## config.mk

```make
export PLATFORM = asap7
export DESIGN_NAME = perceptron_trainer
export DESIGN_NICKNAME = d
export VERILOG_FILES = /design/src/rtl/perceptron_trainer.sv
export SDC_FILE = /design/constraint.sdc
export NUM_CORES = 2
export LEC_CHECK = 0
export CAP_MARGIN = 20
export CORE_ASPECT_RATIO = 1.75
export CORE_MARGIN = 1.5
export CORE_UTILIZATION = 40
export CORNER = TC
export DETAILED_ROUTE_END_ITERATION = 10
export DONT_BUFFER_PORTS = 1
export PLACE_DENSITY = 0.56
export SETUP_SLACK_MARGIN = 40.0
export SYNTH_ARGS = -nofsm -noshare
export SYNTH_HDL_FRONTEND = slang
export SYNTH_SLANG_ARGS = --single-unit
```

## constraint.sdc

```tcl
# times in ps, capacitances in fF
create_clock -name clk -period 2140 [get_ports clk]
set_clock_uncertainty 10 [all_clocks]
set_input_delay 107 -clock clk [delete_from_list [all_inputs] [get_ports clk]]
set_output_delay 107 -clock clk [all_outputs]
set_load 0.5 [all_outputs]
```

## src/rtl/perceptron_trainer.sv

```systemverilog
//------------------------------------------------------------------------------
// Module      : perceptron_trainer
// Description : Online perceptron trainer for a 10-class digit classifier;
//               sequential class scoring with saturating weight updates.
// Revision    : 1.0 - initial release
//------------------------------------------------------------------------------
`default_nettype none

module perceptron_trainer #(
    parameter int N_FEAT  = 7,
    parameter int N_CLASS = 10,
    parameter int W_W     = 4,
    parameter int S_W     = W_W + 4
) (
    input  logic                  clk,
    input  logic                  rst,
    input  logic                  in_valid,
    output logic                  in_ready,
    input  logic [N_FEAT-1:0]     in_feat,
    input  logic [3:0]            in_label,
    input  logic                  train_en,
    output logic                  out_valid,
    output logic [3:0]            out_class,
    output logic                  out_correct,
    input  logic [3:0]            rd_class,
    input  logic [2:0]            rd_feat,
    output logic signed [W_W-1:0] rd_weight
);

    typedef enum logic [1:0] {
        ST_IDLE   = 2'd0,
        ST_SCORE  = 2'd1,
        ST_UPDATE = 2'd2
    } state_t;

    localparam logic [3:0]            c_n_class    = 4'(N_CLASS);
    localparam logic [3:0]            c_last_class = 4'(N_CLASS - 1);
    localparam logic [2:0]            c_bias_sel   = 3'(N_FEAT);
    localparam logic signed [W_W-1:0] c_w_max      = {1'b0, {(W_W-1){1'b1}}};
    localparam logic signed [W_W-1:0] c_w_min      = {1'b1, {(W_W-1){1'b0}}};
    localparam logic signed [W_W-1:0] c_w_one      = W_W'(1);

    state_t                  state_q, state_d;
    logic [3:0]              cls_q, cls_d;
    logic [N_FEAT-1:0]       feat_q, feat_d;
    logic [3:0]              label_q, label_d;
    logic                    train_q, train_d;
    logic [3:0]              best_q, best_d;
    logic signed [S_W-1:0]   best_score_q, best_score_d;
    logic                    out_valid_q, out_valid_d;
    logic [3:0]              out_class_q, out_class_d;
    logic                    out_correct_q, out_correct_d;
    logic signed [W_W-1:0]   w_q [N_CLASS][N_FEAT];
    logic signed [W_W-1:0]   w_d [N_CLASS][N_FEAT];
    logic signed [W_W-1:0]   b_q [N_CLASS];
    logic signed [W_W-1:0]   b_d [N_CLASS];
    logic signed [S_W-1:0]   w_score;
    logic                    w_do_update;

    function automatic logic signed [S_W-1:0] sext(input logic signed [W_W-1:0] v);
        return {{(S_W-W_W){v[W_W-1]}}, v};
    endfunction

    // Step by one toward +/-; pinned at the signed extremes instead of wrapping.
    function automatic logic signed [W_W-1:0] sat_step(input logic signed [W_W-1:0] v,
                                                       input logic inc);
        if (inc) return (v == c_w_max) ? v : v + c_w_one;
        else     return (v == c_w_min) ? v : v - c_w_one;
    endfunction

    always_comb begin
        w_score = sext(b_q[cls_q]);
        for (int i = 0; i < N_FEAT; i++) begin
            if (feat_q[i]) w_score = w_score + sext(w_q[cls_q][i]);
        end
    end

    assign w_do_update = train_q && (label_q < c_n_class) && (best_q != label_q);

    always_comb begin
        state_d       = state_q;
        cls_d         = cls_q;
        feat_d        = feat_q;
        label_d       = label_q;
        train_d       = train_q;
        best_d        = best_q;
        best_score_d  = best_score_q;
        out_valid_d   = 1'b0;
        out_class_d   = out_class_q;
        out_correct_d = out_correct_q;
        w_d           = w_q;
        b_d           = b_q;
        case (state_q)
            ST_IDLE: begin
                if (in_valid) begin
                    feat_d  = in_feat;
                    label_d = in_label;
                    train_d = train_en;
                    cls_d   = '0;
                    state_d = ST_SCORE;
                end
            end
            ST_SCORE: begin
                if ((cls_q == '0) || (w_score > best_score_q)) begin
                    best_d       = cls_q;
                    best_score_d = w_score;
                end
                if (cls_q == c_last_class) begin
                    state_d       = ST_UPDATE;
                    out_valid_d   = 1'b1;
                    out_class_d   = best_d;
                    out_correct_d = (best_d == label_q) && (label_q < c_n_class);
                end else begin
                    cls_d = cls_q + 4'd1;
                end
            end
            ST_UPDATE: begin
                state_d = ST_IDLE;
                if (w_do_update) begin
                    for (int c = 0; c < N_CLASS; c++) begin
                        if (4'(c) == label_q) begin
                            b_d[c] = sat_step(b_q[c], 1'b1);
                            for (int i = 0; i < N_FEAT; i++) begin
                                if (feat_q[i]) w_d[c][i] = sat_step(w_q[c][i], 1'b1);
                            end
                        end else if (4'(c) == best_q) begin
                            b_d[c] = sat_step(b_q[c], 1'b0);
                            for (int i = 0; i < N_FEAT; i++) begin
                                if (feat_q[i]) w_d[c][i] = sat_step(w_q[c][i], 1'b0);
                            end
                        end
                    end
                end
            end
            default: state_d = ST_IDLE;
        endcase
    end

    always_ff @(posedge clk) begin
        if (rst) begin
            state_q       <= ST_IDLE;
            cls_q         <= '0;
            feat_q        <= '0;
            label_q       <= '0;
            train_q       <= 1'b0;
            best_q        <= '0;
            best_score_q  <= '0;
            out_valid_q   <= 1'b0;
            out_class_q   <= '0;
            out_correct_q <= 1'b0;
            for (int c = 0; c < N_CLASS; c++) begin
                b_q[c] <= '0;
                for (int i = 0; i < N_FEAT; i++) w_q[c][i] <= '0;
            end
        end else begin
            state_q       <= state_d;
            cls_q         <= cls_d;
            feat_q        <= feat_d;
            label_q       <= label_d;
            train_q       <= train_d;
            best_q        <= best_d;
            best_score_q  <= best_score_d;
            out_valid_q   <= out_valid_d;
            out_class_q   <= out_class_d;
            out_correct_q <= out_correct_d;
            w_q           <= w_d;
            b_q           <= b_d;
        end
    end

    // Readback taps the registered array, so a read in UPDATE sees the old value.
    always_comb begin
        rd_weight = '0;
        if (rd_class < c_n_class) begin
            if (rd_feat < c_bias_sel)       rd_weight = w_q[rd_class][rd_feat];
            else if (rd_feat == c_bias_sel) rd_weight = b_q[rd_class];
        end
    end

    assign in_ready    = (state_q == ST_IDLE);
    assign out_valid   = out_valid_q;
    assign out_class   = out_class_q;
    assign out_correct = out_correct_q;

endmodule

`default_nettype wire

```

==> results.sh <==
export IMPL_cpMostUsedCell="FAx1"
export IMPL_yosys_warnings=1
export IMPL_cp_required_ps=2204
export IMPL_ir_drop_mv=1.046
export IMPL_synth_top_area_cell="DFFHQNx1"
export IMPL_finalPower_mw=0.4735
export IMPL_nNetsFinal=3590
export IMPL_m3WireLength_microns=7090
export IMPL_synth_top_area_share_pct=24.25
export IMPL_initial_core_util_pct=40.29
export IMPL_cp_max_fo=64
export IMPL_rsz0062_at_grt="no"
export IMPL_powerDensity_nw_per_um2=1100
export IMPL_setup_viol=0
export IMPL_swShare_pct=26.61
export IMPL_cts_root_buf="BUFx16f"
export IMPL_post_dp_hpwl_microns=9045
export IMPL_critical_path_max_stage_delay_ps=115
export IMPL_hold_class="in2reg"
export IMPL_ios=33
export IMPL_synthArstFlopShare_pct=0
export IMPL_worstMarginPinSlew_ps=310.6
export IMPL_multi_input_area_sq_um=279.9
export IMPL_slew_headroom_pct=2.942
export IMPL_finalHoldViolCount=0
export IMPL_post_route_cell_area_sq_um=430.4
export IMPL_ant_nets=0
export IMPL_crit_path_end_kind="flip-flop"
export IMPL_drt_iter0_markers=779
export IMPL_grt_overflow_total=0
export IMPL_yosysMostFrequentCell="INVx1"
export IMPL_htreeDepth=1
export IMPL_placed_cells=3708
export IMPL_synth_avg_cell_area_sq_um=0.1174
export IMPL_synth_cell_type_count=46
export IMPL_first_global_vias=28380
export IMPL_grt_first_pass_wirelength_microns=17660
export IMPL_vias=32630
export IMPL_netlist_instances=3637
export IMPL_area_delta_synth_final_pct=0.8232
export IMPL_totalWireLength_microns=12460
export IMPL_fmax_mhz=588.6
export IMPL_fin_setup_tns_ps=0
export IMPL_track_usage_pct=11.22
export IMPL_clock_sinks=355
export IMPL_dieArea_sq_um=1280
export IMPL_cts_made_buffers=21
export IMPL_leakage_nw=436.3
export IMPL_fillers=5484
export IMPL_gp_congestion=0.6170
export IMPL_synth_seq_area_share_pct=24.25
export IMPL_syn_area_sq_um=426.9
export IMPL_fp_dieW_microns=27.69
export IMPL_worstSetupPathType="reg2reg"
export IMPL_ys_seq_elements=355
export IMPL_routedWlPerCell_microns=3.325
export IMPL_synthesis_nets=3811
export IMPL_core_sq_um=1059
export IMPL_viasPerCell=8.709
export IMPL_die_h_microns=46.22
export IMPL_placementRows=159
export IMPL_synthTopCellsByArea="DFFHQNx1, OA211x2, NAND2x1, FAx1, XNOR2x2"
export IMPL_regArea_sq_um=103.6
export IMPL_clk_pin_slew_ps=19
export IMPL_drv_slew=0
export IMPL_portBuffers=0
export IMPL_dpl_instance_area_sq_um=418.2
export IMPL_m4_length_microns=854
export IMPL_post_route_drc_count=0
export IMPL_synth_commonest_cells="INVx1, OA211x2, NAND2x1"
export IMPL_ctsResizeCount=0
export IMPL_final_period_utilization_pct=79.38
export IMPL_layout_drive_gt1_share_pct=30.04
export IMPL_wl_m2_microns=4217
export IMPL_startpoint_type="flip-flop"
export IMPL_clk_latency_ps=89
export IMPL_n_antenna_cell=0
export IMPL_intPower_mw=0.3471
export IMPL_clockBufferDepth=3
export IMPL_grt_max_degree=180
export IMPL_synth_ff_type="DFFHQNx1"
export IMPL_status="completed"
export IMPL_first_pass_iters=4
export IMPL_arrival_ps=1763
export IMPL_finalCriticalPeriod_ps=1699
export IMPL_max_cap_violations=0
export IMPL_stdcell_count=3747
export IMPL_postCtsSetupRepairBufs=0
export IMPL_cp_slowest_cell="DFFHQNx3"
export IMPL_netSwitchingPower_mw=0.1260
export IMPL_comb_power_share_pct=17.0
export IMPL_cts_hold_buf=2
export IMPL_tritoncts="built"
export IMPL_pwr_share_clk_pct=40.6
export IMPL_seq_power_share_pct=42.4
[logic make-up (layout without fill, tap and decap cells)]
| group | Yosys count | after routing | share of synthesized area [%] |
|---|---|---|---|
| DFF | 355 | 355 | 24.25 |
| xor gates and xnor gates | 213 | 213 | 8.020 |
| adders and majority gates | 153 | 153 | 7.299 |
| AOI/OAI and AO/OA | 952 | 952 | 24.94 |
| buffers and inverters | 784 | 576 | 10.17 |
| and+or+nand+nor | 1180 | 1180 | 25.32 |
[sequential cells by signal, indices dropped and copies added (netlist names), 4 cells and up]
name / flops
feat_q: 7
best_q: 4
best_score_q: 7
out_class: 4
b_q: 40
label_q: 4
cls_q: 4
w_q: 280
[power groups by stage]
stage	logic [mW]	clock network [mW]	registers (mW)
after detailed placement	0.0779	0	0.208
after floorplan	0.0742	0	0.206
final	0.0804	0.192	0.201
after global routing	0.0829	0.199	0.200
after global placement	0.0776	0	0.208
after CTS	0.0784	0.193	0.201
[worst max-delay path: cells and delay by family, from the launching register on]
family / cells / cell delay (ps)
and+or+nand+nor: 7 / 176
xor gates and xnor gates: 1 / 45
adders and majority gates: 10 / 474
DFF: 1 / 115
AOI/OAI and AO/OA: 17 / 648
buffers and inverters: 4 / 122
[cell usage in the layout (no fill, tap or decap), types with 99 or more instances in the layout]
| cell type | count |
|---|---|
| NAND2x1 | 407 |
| FAx1 | 152 |
| INVx1 | 493 |
| DFFHQNx1 | 353 |
| AO21x1 | 204 |
| AND3x1 | 120 |
| NOR2x1 | 99 |
| OA211x2 | 410 |
| XNOR2x2 | 178 |
| OA21x2 | 129 |
| OR3x1 | 142 |
| AND2x2 | 163 |
| OR4x1 | 104 |
[through the flow]
step                hold slack (ps)  utilization [%]  setup slack (ps)
global placement              55.08            39.48             510.9
finish                        28.77            40.62             441.2
global route                  20.00            40.62             392.7
detailed placement            55.49            39.48             488.8
floorplan                     46.38                -             541.7
CTS                           13.60            40.58             491.4
[layout make-up]
class | count | area share [%]
Clock buffer | 32 | 2.561
Clock inverter | 4 | 0.1253
Inverter | 498 | 5.085
Multi-Input combinational cell | 2498 | 65.04
Sequential cell | 355 | 24.07
Tap cell | 318 | 2.155
Timing Repair Buffer | 42 | 0.9689
[routing by layer]
metal / vias up / GRT usage, % / part of all wire [%]
M7: - / 0 / 0
M6: 0 / 0 / 0
M5: 0 / 1.925 / 2.4
M4: 148 / 1.542 / 6.9
M3: 1669 / 27.30 / 57
M2: 19080 / 22.60 / 34
M1: 11730 / - / -
[path summary, 6_finish.rpt]
check / cells after the start / slack [ps] / endpoint / startpoint
min reg2reg: 1 / 56 / out_class[1] / out_class[1]
max reg2reg: 39 / 441 / best_q[0] / cls_q[1]
min: 1 / 29 / label_q[2] / in_label[2]
max: 39 / 441 / best_q[0] / cls_q[1]
Power figures use the tool's default switching activity.
